===== src/rtl/aes_round_sequencer.sv =====
// Sequences one AES-128 encryption over a shared step-unit port, fetching round keys by index.
// Latency sum(k_i+1) edges from accept to finish; start low in ISSUE/GAP aborts; finish/err held until start drops.
module aes_round_sequencer #(
  parameter int NROUNDS = 10,
  parameter int TIMEOUT = 64
) (
  input  logic         clk,
  input  logic         rst,
  input  logic         start,
  input  logic [127:0] in,
  output logic         finish,
  output logic [127:0] out,
  output logic         err,
  output logic [1:0]   step_sel,
  output logic         step_start,
  output logic [127:0] step_in,
  output logic [127:0] step_key,
  input  logic         step_finish,
  input  logic [127:0] step_out,
  output logic [3:0]   rk_idx,
  input  logic [127:0] rk
);
  localparam int NOPS = 4 * NROUNDS;
  localparam int OPW  = $clog2(NOPS + 1);
  localparam int TW   = $clog2(TIMEOUT);
  localparam logic [OPW-1:0] OP_ONE   = OPW'(1);
  localparam logic [OPW-1:0] OP_END   = OPW'(NOPS);
  localparam logic [TW-1:0]  TMO_ONE  = TW'(1);
  localparam logic [TW-1:0]  TMO_LAST = TW'(TIMEOUT - 1);
  localparam logic [3:0]     RND_LAST = 4'(NROUNDS);
  localparam logic [1:0]     SEL_MIX  = 2'd2;
  localparam logic [1:0]     SEL_ARK  = 2'd3;

  typedef enum logic [2:0] {
    S_IDLE,
    S_ISSUE,
    S_GAP,
    S_DONE,
    S_ERR
  } state_t;

  state_t         state_q, state_d;
  logic [OPW-1:0] op_q, op_d;
  logic [TW-1:0]  tmo_q, tmo_d;
  logic [127:0]   data_q, data_d;
  logic [127:0]   out_q, out_d;

  logic [OPW-1:0] op_m1;
  logic [3:0]     round;
  logic [1:0]     sel;
  logic           op_live;

  // op 0 is the initial key add; afterwards four ops per round, final round swaps Mix for AddRoundKey
  assign op_m1 = op_q - OP_ONE;

  always_comb begin
    round = 4'd0;
    sel   = SEL_ARK;
    if (op_q != '0) begin
      round = 4'(op_m1 >> 2) + 4'd1;
      sel   = op_m1[1:0];
      if (round == RND_LAST && sel == SEL_MIX) begin
        sel = SEL_ARK;
      end
    end
  end

  always_comb begin
    state_d = state_q;
    op_d    = op_q;
    tmo_d   = tmo_q;
    data_d  = data_q;
    out_d   = out_q;
    case (state_q)
      S_IDLE: begin
        if (start) begin
          data_d  = in;
          op_d    = '0;
          tmo_d   = '0;
          state_d = S_ISSUE;
        end
      end
      S_ISSUE: begin
        if (!start) begin
          state_d = S_IDLE;
        end else if (step_finish) begin
          data_d  = step_out;
          op_d    = op_q + OP_ONE;
          tmo_d   = '0;
          state_d = S_GAP;
        end else if (tmo_q == TMO_LAST) begin
          tmo_d   = '0;
          state_d = S_ERR;
        end else begin
          tmo_d = tmo_q + TMO_ONE;
        end
      end
      S_GAP: begin
        if (!start) begin
          state_d = S_IDLE;
        end else if (op_q == OP_END) begin
          out_d   = data_q;
          state_d = S_DONE;
        end else begin
          state_d = S_ISSUE;
        end
      end
      S_DONE, S_ERR: begin
        if (!start) begin
          state_d = S_IDLE;
        end
      end
      default: state_d = S_IDLE;
    endcase
  end

  always_ff @(posedge clk or negedge rst) begin
    if (!rst) begin
      state_q <= S_IDLE;
      op_q    <= '0;
      tmo_q   <= '0;
      data_q  <= '0;
      out_q   <= '0;
    end else begin
      state_q <= state_d;
      op_q    <= op_d;
      tmo_q   <= tmo_d;
      data_q  <= data_d;
      out_q   <= out_d;
    end
  end

  assign op_live    = (state_q == S_ISSUE) || (state_q == S_GAP);
  assign step_start = (state_q == S_ISSUE);
  assign step_sel   = op_live ? sel : 2'd0;
  assign rk_idx     = op_live ? round : 4'd0;
  assign step_in    = data_q;
  assign step_key   = rk;
  assign finish     = (state_q == S_DONE) || (state_q == S_ERR);
  assign err        = (state_q == S_ERR);
  assign out        = out_q;

endmodule


===== config.mk =====
export PLATFORM = ihp-sg13g2
export DESIGN_NAME = aes_round_sequencer
export DESIGN_NICKNAME = d
export VERILOG_FILES = /design/src/rtl/aes_round_sequencer.sv
export SDC_FILE = /design/constraint.sdc
export NUM_CORES = 1
export LEC_CHECK = 0
export ABC_CLOCK_PERIOD_IN_PS = 2570
export CAP_MARGIN = 20
export CORE_AREA = 24 24 245 248
export CTS_CLUSTER_SIZE = 4
export DETAILED_ROUTE_END_ITERATION = 8
export DIE_AREA = 0 0 269 272
export DONT_BUFFER_PORTS = 1
export PLACE_DENSITY = 0.68
export SYNTH_ARGS = -nofsm -noshare
export SYNTH_HDL_FRONTEND = slang
export SYNTH_SLANG_ARGS = --single-unit

===== constraint.sdc =====
create_clock -name clk -period 2.57 [get_ports clk]
set_clock_uncertainty 0.15 [all_clocks]
set_input_delay 0.257 -clock clk [delete_from_list [all_inputs] [get_ports clk]]
set_output_delay 0.257 -clock clk [all_outputs]
set_load 0.1 [all_outputs]

Yosys cells after proc, flatten, opt, wreduce, memory -nomap -nowiden. Index checks and enable logic that the tools add are counted.

Flip-flop bits (word level): 271. Bits of input ports: 388. Output and inout port bits: 393. Logic and storage cells: 58.

Add/subtract/negate cells: 4. Eq/ne operators: 13. Mux-type cells: 25. Reductions and logical operators: 11.

Operators with widths (count): $mux 128 (3); $pmux 128 s2 (1); $mux 6 (6); $pmux 6 s2 (2); $mux 3 (5); $add 6x1->6 const B (2); $eq 6x6->1 const B (2); $pmux 3 s4 (1); $mux 2 (5); $reduce_and 3->1 (3); $mux 4 (2); $eq 3x2->1 const B (2); $ne 2x2->1 const B (3); $reduce_bool 6->1 (1); $sub 6x1->6 const B (1); $add 4x1->4 const B (1); $eq 4x4->1 const B (1); $ne 4x2->1 const B (1); $reduce_and 4->1 (1); $eq 3x1->1 const B (1); $eq 3x3->1 const B (1); $logic_not 3->1 (1); $eq 2x2->1 const B (1); $logic_or 1x1->1 (2); 4 further kinds (4).

Logic depth before layout (Yosys ltp). Gate-level depths: netlist of run 1.

Depth in word-level cells: 7. Depth in mapped cells: 9. Mapped depth without buffers: 5.

Worst setup path before layout of run 1. No wires, ideal clock.

Kind: reg-to-output. Start: register state_q[2]. End: output port finish. Data arrival time: 1754 ps. Slack: 409 ps. Stages on the path, launching flop included: 4. Cells stage by stage: dfrbpq_1 > inv_1 > nor3_1 > nand2b_1.

Word-level cells in the longest chain between the ends: 2. Elaborated cells on any way between the ends: 3. Classes of those cells: eq/ne: 2; reduce/logical: 1.

RTL lines: from (decl) (line 42) `state_t state_q, state_d;`; from (signal assigned) (line 125) `state_q <= state_d;`; $eq 3x3->1; via err (line 13) `output logic err,`; $logic_or 1x1->1 (line 139) `assign finish = (state_q == S_DONE) || (state_q == S_ERR);`; to (decl) (line 11) `output logic finish,`.

The timed path passes the listed nets, and every way through them passes these cells.

Worst setup path after layout of run 1.
Start: register state_q[1]. End: register data_q[101], in the netlist step_in[101].

Word-level cells in the longest chain between the ends: 3. Elaborated cells on any way between the ends: 8. Classes of those cells: eq/ne: 4; mux: 1; reduce/logical: 3.

RTL lines: $eq 3x1->1 / $logic_not 3->1 (equally long branches) (line 74) `case (state_q)`; $ne 2x1->1 (no line), or another cell as far along; $reduce_and 4->1 (no line); to (signal assigned) (line 128) `data_q <= data_d;`; to (decl) (line 45) `logic [127:0] data_q, data_d;`.

Parallel ways exist; a longest one is shown, timed or not. A chain may end at the register's enable or synchronous reset.

==> flow_summary.ini, run 1 <==
[grt]
grt_max_degree = 272
gr-total-overflow = 0
grt_pass1_vias = 8348
grt_pass1_wl_microns = 77500
grt.total_usage = 0.0965
antenna_found_initial = 0

[outcome]
status = complete, but fails checks
violations = hold timing, fanout limit

[drt]
postRouteAntennaNets = 0
route.vias.total = 8403
wirelength_microns = 61900
dr.pass1.iters = 6
route.detailed.drc = 0
via_per_inst = 7.05
drt_iter0_drc = 506
avgRoutedWirePerCell_microns = 52.0

[timing]
fin_tns_setup_ns = 0
hold_viol = 16
finalMaxSlewViolations = 0
worst_pin_slew_ns = 0.625
slew_headroom = 0.751
fin_crit_sh = 0.961
fin_crit_ns = 2.47
fmax_mhz = 405
hold_slack_ns = -0.0965
final-setup-viol-count = 0
drv_fanout = 2

[clock_network]
clock_latency_ns = 0.39
root_buffer = buf_8
cts_max_path_buffers = 3
clock_sinks = 271
cts_max_level = 4
cts_tree = done
path_clk_slew_ns = 0.02
numCtsBuffers = 85

[power_and_ir_drop]
leakagePower_nw = 1500
worst_ir_drop_vdd_uv = 4970
power_density_nw_per_um2 = 541

[cells_and_area]
final_util = 0.635
finalNonFillerCells = 1192
drive_gt1_frac = 0.104
fin_area_sq_um = 30700
nets = 1569
fillers = 1882
seq_area_sq_um = 13300
final_cell_mix = 385 x mux2_1, 271 x dfrbpq_1, 261 x dlygate4sd3_1
layout_commonest_cell = mux2_1
diodes = 0
multi_input_area_sq_um = 7860
synthToLayoutAreaGrowth_pct = 31.7

[logic_synthesis]
ys_warn_count = 1
synth_fp_nets = 1329
yosysSeqAreaShare = 0.569
yosys.cell_types.count = 27
ys_ff_latch = 271
postSynthAreaPerCell_sq_um = 24.8
synth.cell_area_sq_um = 23300
synth_cells = 941

[setup_path]
startpoint_type = flip-flop
endpoint_kind = flip-flop
required_ns = 2.68
critical_path_class = flip-flop to flip-flop
cp_data_arrival_time_ns = 2.58
worst-path-max-fanout = 8

[placement]
place.gp.congestion = 0.650
placed_cells = 833
dpl.hpwl_microns = 40800
io_buffers = 0
placed_area_sq_um = 22100

[die]
die_height_microns = 272
rows = 58
ios = 781
core_area_sq_um = 48400
die_w_microns = 269
nWellTaps = 0
die_area_sq_um = 73200
start_util = 0.482

[job]
drv_cap = 0

[hold_path]
hold_class = primary input to asynchronous set/reset pin
[Yosys cell counts]
master	number	area share
nor4_2	1	0.00093
a21oi_1	6	0.0023
dfrbpq_1	271	0.57
or4_1	2	0.0012
nor2b_1	4	0.0016
nor2_2	1	0.00047
buf_4	14	0.0087
nor3_1	6	0.0023
inv_1	6	0.0014
nand2b_1	6	0.0023
o21ai_1	15	0.0058
nand2_1	15	0.0047
nor4_1	3	0.0014
buf_2	11	0.0043
buf_16	12	0.023
or2_1	2	0.00078
nor2_1	4	0.0012
buf_8	14	0.014
xnor2_1	2	0.0012
and4_1	2	0.0012
xor2_1	2	0.0012
a21o_1	3	0.0016
mux2_1	385	0.30
nand4_1	4	0.0019
buf_1	138	0.043
or3_1	2	0.0011
nand3_1	10	0.0039
[per-layer routing]
metal,part of all wire,up-vias,routed length (microns),global-route usage
Metal1,-,3898,-,-
Metal2,0.50,4266,31200,0.215
Metal3,0.46,233,28800,0.169
Metal4,0.030,6,1890,0.00718
Metal5,0.00032,-,20,0
[kinds of logic after synthesis]
kind of cell / synth area share
xor gates and xnor gates: 0.00249
buffers and inverters: 0.0947
muxes: 0.299
and+or+nand+nor: 0.0250
AOI/OAI and AO/OA: 0.00979
DFF: 0.569
[registers in the layout, summed over array words and instances (netlist names)]
signal and count:
state_q 3, step_in 128, op_q 6, tmo_q 6, out 128
[worst paths after layout]
| kind | start | end | depth (start not counted) | slack (ns) |
|---|---|---|---|---|
| max | state_q[1]$_DFFE_PN0P_ | step_in[101]$_DFFE_PN0P_ | 12 | 0.10 |
| min | rst | out[58]$_DFFE_PN0P_ | 0 | -0.1 |
| max reg2reg | state_q[1]$_DFFE_PN0P_ | step_in[101]$_DFFE_PN0P_ | 12 | 0.10 |
| min reg2reg | tmo_q[3]$_DFFE_PN0P_ | tmo_q[3]$_DFFE_PN0P_ | 2 | 0.17 |
| max in group asynchronous | rst | out[11]$_DFFE_PN0P_ | 1 | 1.52 |
| min in group clk | tmo_q[3]$_DFFE_PN0P_ | tmo_q[3]$_DFFE_PN0P_ | 2 | 0.17 |
[power by group]
group | internal (mW) | total [mW] | switching (mW)
combinational | 0.763 | 1.11 | 0.347
sequential | 6.29 | 8.25 | 1.96
clock | 5.42 | 7.28 | 1.85
[metrics by stage]
step | hold slack, ns | worst slack (ns) | power [mW]
floorplan | 0.132 | 0.409 | 9.10
global placement | 0.150 | 0.516 | 8.99
detailed placement | 0.167 | 0.446 | 8.99
CTS | -0.0771 | 0.0778 | 16.5
global route | 0.0400 | -0.0177 | 17.0
finish | -0.0965 | 0.100 | 16.6
[final cells by class]
cell class / count / share of cell area
multi-input cells: 475 / 0.256
inverters: 6 / 0.00106
repair buffers: 342 / 0.169
clock inverters: 1 / 0.000177
flip-flops and latches: 271 / 0.432
clock buffers: 97 / 0.142
[critical path, cell delays in order, from the launching register on]
cell	delay, ns
dfrbpq_1	0.26
nor2_2	0.12
nand2_2	0.12
buf_2	0.21
buf_16	0.13
buf_8	0.09
buf_8	0.09
buf_4	0.12
buf_2	0.15
buf_2	0.19
mux2_1	0.20
dlygate4sd3_1	0.40
mux2_1	0.12
[repair_timing]
| item | in CTS | in global routing |
|---|---|---|
| endpoints found under the hold margin | 169 | 55 |
| setup buffers | 0 | 0 |
| hold buffers | 187 | 74 |
| setup endpoints to repair | 0 | 15 |
| resized for setup | 0 | 1 |
No activity file was read; power rests on OpenSTA's default activity.
==> inputs of run 2 (changes only) <==
--- a/config.mk
+++ b/config.mk
@@ -13,6 +13,7 @@
 export DIE_AREA = 0 0 269 272
 export DONT_BUFFER_PORTS = 1
 export PLACE_DENSITY = 0.68
+export SETUP_SLACK_MARGIN = 0.2
 export SYNTH_ARGS = -nofsm -noshare
 export SYNTH_HDL_FRONTEND = slang
 export SYNTH_SLANG_ARGS = --single-unit
==> run 2 against run 1 <==
The run still ends with hold timing, fanout limit unresolved; final cell count increased by 0.59%; clock power about the same; non-clock buffer count increased by 7; largest power group unchanged.
==> flow_summary.ini, run 2 (synthesis gave the netlist of run 1 again) <==
[drt]
avgRoutedWirePerCell_microns = 51.3
route.detailed.drc = 0
wl_metal4_microns = 2060
dr.pass1.iters = 4
route.vias.total = 8435
wl_metal3_microns = 28500
postRouteAntennaNets = 0
wirelength_microns = 61500
wl_metal2_microns = 30900
via_per_inst = 7.04
drt_iter0_drc = 489

[grt]
grt_pass1_wl_microns = 78300
antenna_found_initial = 0
gr-total-overflow = 0
grt_pass1_vias = 8429
grt_max_degree = 247
grt.total_usage = 0.0974

[setup_path]
path_depth = 12
critical_path_class = flip-flop to flip-flop
endpoint = step_in[127]$_DFFE_PN0P_
startpoint_type = flip-flop
r2r_cells = 12
path_delay_family = buffers and inverters
worst-path-max-fanout = 8
required_ns = 2.68
endpoint_kind = flip-flop
worstPathCellList = nor2_2 > nand2_2 > buf_4 > buf_4 > buf_16 > buf_8 > buf_8 > buf_4 > buf_2 > mux2_1 > dlygate4sd3_1 > mux2_1
ff2ff_setup_slack_ns = 0.31
slowest_delay_ns = 0.42
cp.buffers_inverters = 8
worstSetupStartpoint = state_q[1]$_DFFE_PN0P_
cpMostUsedCell = buf_4
critical_path.slowest_cell = dlygate4sd3_1
cp_data_arrival_time_ns = 2.37
rr_startpoint = state_q[1]$_DFFE_PN0P_
r2r-end = step_in[127]$_DFFE_PN0P_

[timing]
fin_crit_sh = 0.881
finalMaxSlewViolations = 0
fin_crit_ns = 2.26
fin_tns_setup_ns = 0
setup_slack_ns = 0.305
hold_viol = 14
slew_headroom = 0.739
hold_slack_ns = -0.0907
worst_pin_slew_ns = 0.654
rsz0062_at_grt = no
fmax_mhz = 442
final-setup-viol-count = 0
drv_fanout = 1

[die]
ios = 781
die_area_sq_um = 73200
start_util = 0.482
die_height_microns = 272
rows = 58
die_w_microns = 269
core_area_sq_um = 48400
nWellTaps = 0

[clock_network]
cts_max_path_buffers = 3
numCtsBuffers = 85
root_buffer = buf_8
cts_max_level = 4
clock_sinks = 271
path_clk_slew_ns = 0.02
clock_latency_ns = 0.39
cts_tree = done

[cells_and_area]
drive_gt1_frac = 0.104
final_util = 0.636
fillers = 1888
layout_commonest_cell = mux2_1
finalNonFillerCells = 1199
fin_area_sq_um = 30800
synthToLayoutAreaGrowth_pct = 32.0
nets = 1576
diodes = 0
final_cell_mix = 385 x mux2_1, 271 x dfrbpq_1, 262 x dlygate4sd3_1

[placement]
io_buffers = 0
dpl.hpwl_microns = 40800
placed_area_sq_um = 22100
place.gp.congestion = 0.650
pre_cts_slack_ns = 0.446
placed_cells = 833

[power_and_ir_drop]
power_density_nw_per_um2 = 539
leakagePower_nw = 1500
worst_ir_drop_vdd_uv = 8590
finalPower_mw = 16.6

[job]
drv_cap = 0

[hold_path]
hold_class = primary input to asynchronous set/reset pin

[outcome]
violations = hold timing, fanout limit
status = complete, but fails checks
## run 2: changes by cell type in the layout (fill, tap and decap cells not counted), sizes merged
| cell | delta |
|---|---|
| buf | +6 |
| dlygate4sd3 | +1 |
## run 2: layout make-up
cell class                      instances  area, sq um  area share
Clock buffer                           97         4380       0.142
Clock inverter                          1         5.44    0.000177
Inverter                                6         32.7     0.00106
Multi-Input combinational cell        475         7860       0.255
Sequential cell                       271        13300       0.431
Timing Repair Buffer                  349         5250       0.171
## run 2: worst min-delay path by stage
stage,start,end
after floorplan,tmo_q[3]$_DFFE_PN0P_,tmo_q[3]$_DFFE_PN0P_
after global placement,tmo_q[3]$_DFFE_PN0P_,tmo_q[3]$_DFFE_PN0P_
after detailed placement,tmo_q[3]$_DFFE_PN0P_,tmo_q[3]$_DFFE_PN0P_
after CTS,step_out[108],step_in[108]$_DFFE_PN0P_
after global routing,rst,out[63]$_DFFE_PN0P_
final,rst,out[63]$_DFFE_PN0P_
## run 2: what timing repair did
item	in CTS	in global routing
hold buffers	188	74
hold endpoints to repair	169	51
endpoints found under the setup margin	0	26
resized for setup	0	2
setup buffers	0	2
## run 2: layer usage
layer	GRT usage	vias to the layer above	share of wire
Metal5	0	-	0.00026
Metal4	0.00701	6	0.033
Metal3	0.169	268	0.46
Metal2	0.219	4249	0.50
Metal1	-	3912	-
## run 2: power breakdown
part / switching (mW) / total (mW) / internal, mW
registers: 1.96 / 8.25 / 6.29
clock network: 1.84 / 7.26 / 5.42
logic: 0.345 / 1.10 / 0.756
total: 4.14 / 16.6 / 12.5
